[src/rtl/dual_deque_ctrl.sv]
`default_nettype none
// ============================================================================
// Module  : dual_deque_ctrl
// Brief   : Command sequencer driving two deques over a shared select/strobe
//           bus; optional saturating refusal counter via DQC_ERR_CNT_EN.
// Revision: 1.0
// ============================================================================
module dual_deque_ctrl #(
    parameter int WORDS     = 16,
    parameter int ERR_CNT_W = 8
) (
    input  logic       clk,
    input  logic       rst_n,
    input  logic       cmd_valid,
    output logic       cmd_ready,
    input  logic [2:0] cmd_op,
    input  logic       cmd_sel,
    input  logic [7:0] cmd_data,
    output logic       rsp_valid,
    input  logic       rsp_ready,
    output logic [7:0] rsp_data,
    output logic       rsp_err,
    output logic       dq_select,
    output logic       dq_push,
    output logic       dq_pop,
    output logic [7:0] dq_data,
    input  logic [1:0] dq_empty,
    input  logic [1:0] dq_full,
    input  logic [7:0] dq_dout0,
    input  logic [7:0] dq_dout1
`ifdef DQC_ERR_CNT_EN
    ,
    output logic [ERR_CNT_W-1:0] err_count
`endif
);

    localparam logic [2:0] S_IDLE  = 3'd0;
    localparam logic [2:0] S_ARM   = 3'd1;
    localparam logic [2:0] S_EXEC  = 3'd2;
    localparam logic [2:0] S_XFER1 = 3'd3;
    localparam logic [2:0] S_XFER2 = 3'd4;
    localparam logic [2:0] S_RESP  = 3'd5;

    localparam logic [2:0] OP_NOP     = 3'd0;
    localparam logic [2:0] OP_PUSH    = 3'd1;
    localparam logic [2:0] OP_POP     = 3'd2;
    localparam logic [2:0] OP_PEEK    = 3'd3;
    localparam logic [2:0] OP_REPLACE = 3'd4;
    localparam logic [2:0] OP_MOVE    = 3'd5;

    logic [2:0] r_state;
    logic [2:0] r_op;
    logic       r_sel;
    logic [7:0] r_data;
    logic [7:0] r_capture;
    logic [7:0] r_result;
    logic       r_err;

    logic       w_accept;
    logic       w_reserved;
    logic       w_empty_sel;
    logic       w_full_sel;
    logic       w_full_oth;
    logic [7:0] w_dout_sel;
    logic       w_legal;
    logic       w_refuse;

    assign w_accept    = cmd_valid && cmd_ready && (r_state == S_IDLE);
    assign w_reserved  = (cmd_op > OP_MOVE);
    assign w_empty_sel = dq_empty[r_sel];
    assign w_full_sel  = dq_full[r_sel];
    assign w_full_oth  = dq_full[~r_sel];
    assign w_dout_sel  = r_sel ? dq_dout1 : dq_dout0;

    always_comb begin
        w_legal = 1'b0;
        case (r_op)
            OP_PUSH:                     w_legal = !w_full_sel;
            OP_POP, OP_PEEK, OP_REPLACE: w_legal = !w_empty_sel;
            OP_MOVE:                     w_legal = !w_empty_sel && !w_full_oth;
            default:                     w_legal = 1'b0;
        endcase
    end

    // A refusal is decided either at accept (reserved op) or in EXEC.
    assign w_refuse = (w_accept && w_reserved) || ((r_state == S_EXEC) && !w_legal);

    // The guard only elaborates the controller for a sane configuration.
    if ((WORDS > 0) && (ERR_CNT_W > 0)) begin : g_ctrl
        always_ff @(posedge clk) begin
            if (!rst_n) begin
                r_state   <= S_IDLE;
                r_op      <= OP_NOP;
                r_sel     <= 1'b0;
                r_data    <= 8'h00;
                r_capture <= 8'h00;
                r_result  <= 8'h00;
                r_err     <= 1'b0;
                cmd_ready <= 1'b1;
                rsp_valid <= 1'b0;
                rsp_data  <= 8'h00;
                rsp_err   <= 1'b0;
                dq_select <= 1'b0;
                dq_push   <= 1'b0;
                dq_pop    <= 1'b0;
                dq_data   <= 8'h00;
            end else begin
                dq_push <= 1'b0;
                dq_pop  <= 1'b0;
                case (r_state)
                    S_IDLE: begin
                        if (w_accept) begin
                            r_op      <= cmd_op;
                            r_sel     <= cmd_sel;
                            r_data    <= cmd_data;
                            cmd_ready <= 1'b0;
                            dq_select <= cmd_sel;
                            r_result  <= 8'h00;
                            r_err     <= w_reserved;
                            if (cmd_op == OP_NOP || w_reserved) begin
                                r_state <= S_RESP;
                            end else begin
                                r_state <= S_ARM;
                            end
                        end
                    end
                    S_ARM: begin
                        r_state <= S_EXEC;
                    end
                    S_EXEC: begin
                        r_state <= S_RESP;
                        if (w_legal) begin
                            r_capture <= w_dout_sel;
                            r_result  <= (r_op == OP_PUSH) ? 8'h00 : w_dout_sel;
                            r_err     <= 1'b0;
                            case (r_op)
                                OP_PUSH: begin
                                    dq_push <= 1'b1;
                                    dq_data <= r_data;
                                end
                                OP_POP: dq_pop <= 1'b1;
                                OP_REPLACE: begin
                                    dq_push <= 1'b1;
                                    dq_pop  <= 1'b1;
                                    dq_data <= r_data;
                                end
                                OP_MOVE: begin
                                    dq_pop  <= 1'b1;
                                    r_state <= S_XFER1;
                                end
                                default: ;
                            endcase
                        end else begin
                            r_result <= 8'h00;
                            r_err    <= 1'b1;
                        end
                    end
                    S_XFER1: begin
                        dq_select <= ~r_sel;
                        r_state   <= S_XFER2;
                    end
                    S_XFER2: begin
                        dq_push <= 1'b1;
                        dq_data <= r_capture;
                        r_state <= S_RESP;
                    end
                    S_RESP: begin
                        if (!rsp_valid) begin
                            rsp_valid <= 1'b1;
                            rsp_data  <= r_result;
                            rsp_err   <= r_err;
                        end else if (rsp_ready) begin
                            rsp_valid <= 1'b0;
                            cmd_ready <= 1'b1;
                            r_state   <= S_IDLE;
                        end
                    end
                    default: begin
                        r_state   <= S_IDLE;
                        cmd_ready <= 1'b1;
                    end
                endcase
            end
        end

`ifdef DQC_ERR_CNT_EN
        always_ff @(posedge clk) begin
            if (!rst_n) begin
                err_count <= '0;
            end else if (w_refuse && (err_count != {ERR_CNT_W{1'b1}})) begin
                err_count <= err_count + 1'b1;
            end
        end
`else
        logic w_refuse_unused;
        assign w_refuse_unused = w_refuse;
`endif
    end

endmodule
`default_nettype wire
[config.mk]
export PLATFORM = asap7
export DESIGN_NAME = dual_deque_ctrl
export DESIGN_NICKNAME = d
export VERILOG_FILES = /design/src/rtl/dual_deque_ctrl.sv
export SDC_FILE = /design/constraint.sdc
export NUM_CORES = 1
export LEC_CHECK = 0
export ABC_AREA = 1
export ABC_CLOCK_PERIOD_IN_PS = 350
export BUFFER_PORTS_ARGS = -buffer_cell BUFx2_ASAP7_75t_R
export CELL_PAD_IN_SITES_DETAIL_PLACEMENT = 0
export CELL_PAD_IN_SITES_GLOBAL_PLACEMENT = 1
export CORE_MARGIN = 1.5
export CORE_UTILIZATION = 40
export CORNER = BC
export CTS_BUF_LIST = BUFx4_ASAP7_75t_R
export DETAILED_ROUTE_END_ITERATION = 16
export PLACE_DENSITY_LB_ADDON = 0.1
export SLEW_MARGIN = 20
export SYNTH_ARGS = -nofsm -noshare
export SYNTH_HDL_FRONTEND = slang
export SYNTH_SLANG_ARGS = --single-unit
[constraint.sdc]
# times in ps, capacitances in fF
create_clock -name clk -period 350 [get_ports clk]
set_input_delay 70 -clock clk [delete_from_list [all_inputs] [get_ports clk]]
set_output_delay 70 -clock clk [all_outputs]
set_load 1 [all_outputs]
==> results by group, run 1 <==
Drt
  – First-pass iteration count of the detailed router: 4
  – Via count of the routed design: 2752
  – DRC Markers: 0
  – Routed wire length: 779 microns
  – DR WL/cell: 1.72 microns
  – Routed Antenna Nets: 0
  – Via density: 6.06
  – DR iter-0 viols: 57

Critical path
  – CP Max Fanout: 16
  – Critical Path Max Stage Delay: 78 ps
  – WP data required: 386 ps
  – Reg-to-reg setup timing slack: 93 ps
  – Startpoint types: flip-flop
  – Worst Reg-to-Reg Cells: 9
  – Crit Path Category: flip-flop to flip-flop
  – Slowest CP cell: DFFHQNx1
  – Ordered list of cells on the worst path: NAND2x2, INVx2, NOR2x2, NAND2x2, NAND2x1, OAI21x1, OAI21x1, OAI21x1, NOR2x1
  – RR Endpoint: dq_data[5]$_SDFFE_PN0P_
  – Worst R2R Start: r_sel$_SDFFE_PN0P_
  – CP delay by family, top: compound AO/OA/AOI/OAI gates
  – CP endpoint kind: flip-flop
  – CP bufs+invs: 1
  – CP most frequent cell: OAI21x1
  – Critical Path AT: 292 ps

Global routing
  – Grt ovf: 0
  – Largest net degree at the start of global routing: 34
  – Total GRT Usage: 5.79%
  – Vias in the first global route: 2711
  – First-pass GRT wire length: 1270 microns

Place
  – Hpwl dp: 613 microns
  – Gpl congestion: 0.507
  – Port buffer count: 57
  – Post-Place Cell Area: 45.4 sq um
  – Pre-CTS WS: 91.6 ps
  – Placed Cells: 446

Logic synthesis
  – Synth top cells by count: 55 x INVx1, 54 x DFFHQNx1, 37 x AOI21x1, 32 x NAND2x1, 24 x AO21x1
  – Most frequent cell after synthesis: INVx1
  – Total nets after synthesis: 368
  – Post-synth top area share: 38.9%
  – FFs w/ async S/R, synth: 0%
  – Top cells by area, synth: DFFHQNx1 39%, AOI21x1 11%, NAND2x1 6.9%
  – Synth cell types: 25
  – Synth Register Bits: 54
  – Top_reg_cell synth: DFFHQNx1
  – Yosys Warn Count: 1
  – Post-synth top area cell: DFFHQNx1
  – Cell area after synthesis: 40.5 sq um
  – Cells after synthesis: 332
  – Sequential area share after synthesis: 38.9%
  – Avg Inst Size Synth: 0.122 sq um

Cells and area
  – Ratio of cells with drive above 1 in the final layout: 31.7%
  – Syn-to-layout area delta: 14.0%
  – Register area: 15.7 sq um
  – Final instance area: 46.1 sq um
  – Final core occ: 47.3%
  – Fin cells: 454
  – Fill cells: 571
  – # diodes: 0
  – Area of the multi-input gates: 20.5 sq um
  – Final net count: 417

Clock tree
  – Post-CTS Resized: 0
  – # clock sinks: 54
  – CTS clock-pin slew for the worst setup and hold paths: 22 ps
  – Hold buffers post-CTS: 0
  – Latest clock arrival within the worst-skew pair: 44 ps
  – Clock Path Buffers: 2
  – H-tree depth: 2
  – Cts bufs inserted: 5
  – CTS root buffer: BUFx4
  – Setup Fix Bufs, Post-CTS: 0
  – CTS tree: done

Worst hold path
  – Worst Hold Class: flip-flop to flip-flop
  – Hold worst-path end: r_capture[5]$_SDFFE_PN0P_
  – Worst Hold Path Cells: 1
  – Hold Path Origin: r_capture[5]$_SDFFE_PN0P_

Timing
  – Max Slew Vio Count: 0
  – Rel. slew slack: 53.9%
  – Unrepaired setup endpoints after global routing: false
  – Tightest Pin Transition: 148 ps
  – Fmax: 3.90 GHz
  – Final Worst Setup Slack: 93.4 ps
  – Part of the cycle the worst path needs: 73.3%
  – Total negative slack: 0 ps
  – Setup violators final: 0
  – Final hold vios: 0
  – Period minus WS final: 257 ps
  – Setup Skew: 3.18 ps
  – Worst hold slack: 36.6 ps

Floorplan
  – Die Span Y: 13.1 microns
  – Rows: 36
  – Die X-Extent: 13.1 microns
  – Initial Util: 41.5%
  – # IOs: 58
  – Die area: 171 sq um
  – Core area: 97.6 sq um

Pwr
  – Leakage power: 27.2 nW
  – Comb pwr share: 43.7%
  – Total power: 888 uW
  – Switching share of power: 37.8%
  – Switching pwr: 335 uW
  – Pwr/cell area: 19200 nW/um^2
  – Clock Power Share: 13.7%
  – Cell-internal power: 552 uW
  – Peak VDD IR: 3.68 mV
  – Sequential power share: 42.5%

Flow run
  – Max-cap violations: 0

Status
  – Status: finished, final reports clean
sequential cells by signal (all words and copies together), names as in the netlist:
name / cells
dq_data: 8
r_data: 8
rsp_valid: 1
r_sel: 1
r_op: 3
r_result: 8
rsp_err: 1
r_err: 1
dq_push: 1
cmd_ready: 1
r_capture: 8
dq_pop: 1
dq_select: 1
rsp_data: 8
r_state: 3
area by class of cell:
type	instances	area share (%)
multi-input combinational	201	44.4
sequential	54	34.1
timing repair buffer	59	9.38
inverter	60	5.88
tap	72	4.55
clock buffer	7	1.55
clock inverter	1	0.158
routing by layer:
layer	part of all wire, %	wire [microns]	vias to the layer above	track usage [%]
M4	5.0	39	39	1.83
M1	-	-	1166	-
M5	5.3	41	0	2.19
M2	42	325	1450	12.4
M6	0	0	0	0
M3	48	373	97	11.7
M7	0	0	-	0
worst max-delay path by stage:
stage | start | endpoint | cells past startpoint
6_report | r_sel$_SDFFE_PN0P_ | dq_data[5]$_SDFFE_PN0P_ | 9
5_1_grt | r_sel$_SDFFE_PN0P_ | dq_data[0]$_SDFFE_PN0P_ | 9
4_1_cts | r_sel$_SDFFE_PN0P_ | dq_data[2]$_SDFFE_PN0P_ | 9
3_5_place_dp | r_sel$_SDFFE_PN0P_ | dq_data[2]$_SDFFE_PN0P_ | 9
3_3_place_gp | r_sel$_SDFFE_PN0P_ | dq_data[6]$_SDFFE_PN0P_ | 9
2_1_floorplan | dq_empty[1] | dq_data[0]$_SDFFE_PN0P_ | 8
kinds of logic after synthesis:
kind of cell    after synthesis  share of synthesized area, %
buf+inv                      77                          10.6
compound gates              111                          30.0
flops                        54                          38.9
simple gates                 90                          20.6
power groups by stage:
stage | registers (mW) | logic, mW | clock network [mW]
6_report | 0.378 | 0.388 | 0.122
5_1_grt | 0.382 | 0.411 | 0.130
4_1_cts | 0.378 | 0.393 | 0.125
3_5_place_dp | 0.389 | 0.392 | 0
3_3_place_gp | 0.388 | 0.390 | 0
2_1_floorplan | 0.380 | 0.342 | 0
cell usage in the layout (no fill, tap or decap), drive strengths merged:
cell type / instances
OAI21: 15
NOR2: 25
AND3: 6
OR4: 1
AO21: 24
OR3: 9
AOI21: 37
OA21: 17
OA211: 15
NOR3: 2
INV: 61
AND2: 13
BUF: 66
AOI221: 1
AOI22: 1
AO221: 1
NAND2: 34
DFFHQN: 54
Note: power is estimated with default switching activity, not from simulation.
==> inputs of run 2 (changes only) <==
--- a/config.mk
+++ b/config.mk
@@ -6,7 +6,7 @@
 export NUM_CORES = 1
 export LEC_CHECK = 0
 export ABC_AREA = 1
-export ABC_CLOCK_PERIOD_IN_PS = 350
+export ABC_CLOCK_PERIOD_IN_PS = 220
 export BUFFER_PORTS_ARGS = -buffer_cell BUFx2_ASAP7_75t_R
 export CELL_PAD_IN_SITES_DETAIL_PLACEMENT = 0
 export CELL_PAD_IN_SITES_GLOBAL_PLACEMENT = 1
==> constraint.sdc (replaced) <==
# times in ps, capacitances in fF
create_clock -name clk -period 220 [get_ports clk]
set_input_delay 44 -clock clk [delete_from_list [all_inputs] [get_ports clk]]
set_output_delay 44 -clock clk [all_outputs]
set_load 1 [all_outputs]
==> run 2 against run 1 <==
Effect of this change:
- sequential power grew 55%
- global-route usage shrank 0.077 points
- cell area grew 2.3%
- first-iteration DRC count shrank 37%
- critical path depth grew 1
- setup slack lost 78 ps
- critical path type unchanged
- largest power group unchanged
==> results by group, run 2 (synthesized netlist as in run 1, its figures left out) <==
Timing
  – Total negative slack: 0 ps (unchanged)
  – Tightest Pin Transition: 99.2 ps (-48.3 ps)
  – Part of the cycle the worst path needs: 92.9% (+20 points)
  – Setup violators final: 0 (unchanged)
  – Worst hold slack: 9.96 ps (-26.6 ps)
  – Fmax: 4.89 GHz (+26%)
  – Period minus WS final: 204 ps (-52.2 ps)
  – Rel. slew slack: 69.0% (+15 points)
  – Setup Skew: 3.62 ps (+0.433 ps)
  – Final hold vios: 0 (unchanged)
  – Final Worst Setup Slack: 15.6 ps (-77.8 ps)
  – Unrepaired setup endpoints after global routing: false
  – Max Slew Vio Count: 0 (unchanged)

Floorplan
  – Rows: 36 (unchanged)
  – Core area: 97.6 sq um (unchanged)
  – # IOs: 58 (unchanged)
  – Initial Util: 41.5% (unchanged)
  – Die X-Extent: 13.1 microns (unchanged)
  – Die Span Y: 13.1 microns (unchanged)
  – Die area: 171 sq um (unchanged)

Worst hold path
  – Worst Hold Class: input pin to flip-flop

Pwr
  – Peak VDD IR: 6.17 mV (+67%)
  – Pwr/cell area: 30400 nW/um^2 (+58%)
  – Leakage power: 28.6 nW (+5.0%)

Drt
  – DR iter-0 viols: 36 (-37%)
  – Routed wire length: 769 microns (-1.3%)
  – Via count of the routed design: 2768 (+0.58%)
  – Via density: 5.95 (-1.8%)
  – Routed Antenna Nets: 0 (unchanged)
  – DRC Markers: 0 (unchanged)
  – DR WL/cell: 1.65 microns (-3.6%)
  – First-pass iteration count of the detailed router: 4 (unchanged)

Global routing
  – Total GRT Usage: 5.72% (-0.077 points)
  – Grt ovf: 0 (unchanged)
  – First-pass GRT wire length: 1240 microns (-2.6%)
  – Vias in the first global route: 2680 (-1.1%)
  – Largest net degree at the start of global routing: 34 (unchanged)

Critical path
  – CP endpoint kind: flip-flop
  – Critical Path AT: 237 ps (-55 ps)
  – CP Max Fanout: 17 (+1)
  – WP data required: 253 ps (-133 ps)
  – Crit Path Category: flip-flop to flip-flop
  – Startpoint types: flip-flop

Clock tree
  – Hold buffers post-CTS: 0 (unchanged)
  – Clock Path Buffers: 2 (unchanged)
  – Post-CTS Resized: 0 (unchanged)
  – Cts bufs inserted: 5 (unchanged)
  – CTS clock-pin slew for the worst setup and hold paths: 25 ps (+3 ps)
  – CTS root buffer: BUFx4
  – # clock sinks: 54 (unchanged)
  – H-tree depth: 2 (unchanged)
  – CTS tree: done
  – Setup Fix Bufs, Post-CTS: 0 (unchanged)
  – Latest clock arrival within the worst-skew pair: 45 ps (about the same)

Place
  – Hpwl dp: 598 microns (-2.4%)
  – Port buffer count: 57 (unchanged)
  – Gpl congestion: 0.508 (+0.16%)
  – Pre-CTS WS: 16.2 ps (-75.4 ps)

Status
  – Status: finished, final reports clean

Cells and area
  – Commonest non-fill, non-tap cell in the layout: BUFx2
  – Commonest non-fill, non-tap cells in the layout: 57 x BUFx2, 55 x INVx1, 54 x DFFHQNx1, 37 x AOI21x1, 32 x NAND2x1
  – Final net count: 428 (+2.6%)
  – # diodes: 0 (unchanged)
  – Syn-to-layout area delta: 16.6%
  – Ratio of cells with drive above 1 in the final layout: 33.6% (+1.9 points)

Flow run
  – Max-cap violations: 0 (unchanged)
==> run 2: cell types whose count changed in the layout (fill, tap and decap cells not counted), sizes merged <==
cell  change
BUF       +9
INV       +2
==> run 2: final timing paths <==
| check | depth (start not counted) | to | startpoint | slack, ps |
|---|---|---|---|---|
| setup / recovery | 10 | r_result[7]$_SDFFE_PN0P_ | r_sel$_SDFFE_PN0P_ | 16 |
| hold / removal | 2 | r_data[3]$_SDFFE_PN0P_ | cmd_data[3] | 10 |
| setup reg to reg | 10 | r_result[7]$_SDFFE_PN0P_ | r_sel$_SDFFE_PN0P_ | 16 |
| hold reg to reg | 1 | r_capture[5]$_SDFFE_PN0P_ | r_capture[5]$_SDFFE_PN0P_ | 37 |
==> run 2: layer usage <==
layer,track usage [%],vias to the layer above,wire (microns)
M4,1.71,43,42
M6,0,0,0
M3,10.8,105,354
M2,13.3,1432,333
M1,-,1188,-
M5,2.12,0,39
M7,0,-,0
==> run 2: metrics by stage <==
| stage | cells | power [mW] | instance area [sq um] | util (%) |
|---|---|---|---|---|
| 6_report | 465 | 1.44 | 47.2 | 48.4 |
| 5_1_grt | 465 | 1.50 | 47.2 | 48.4 |
| 4_1_cts | 465 | 1.45 | 47.2 | 48.4 |
| 3_5_place_dp | 457 | 1.27 | 46.4 | 47.6 |
| 3_3_place_gp | 457 | 1.27 | 46.4 | 47.6 |
| 2_1_floorplan | 332 | 1.15 | 40.5 | - |
==> run 2: power by group <==
part | switching (mW) | total [mW] | internal, mW
registers | 0.0565 | 0.587 | 0.530
clock network | 0.129 | 0.193 | 0.0643
logic | 0.363 | 0.656 | 0.292
total | 0.549 | 1.44 | 0.887
==> run 2: critical path, stage by stage, from the launching register on <==
cell      delay, ps
DFFHQNx1         46
BUFx6f           21
NAND2x2          15
INVx2             8
NOR2x2           12
NAND2x2           7
NAND2x1          10
OAI21x1          11
BUFx6f           23
OR3x1            25
AOI21x1           9
==> run 2: layout make-up <==
cell class              count  area [sq um]
fillers                   589          50.4
repair buffers             70          5.41
flip-flops and latches     54          15.7
clock inverters             3         0.262
well taps                  72          2.10
clock buffers               5         0.510
inverters                  60          2.71
multi-input cells         201          20.5
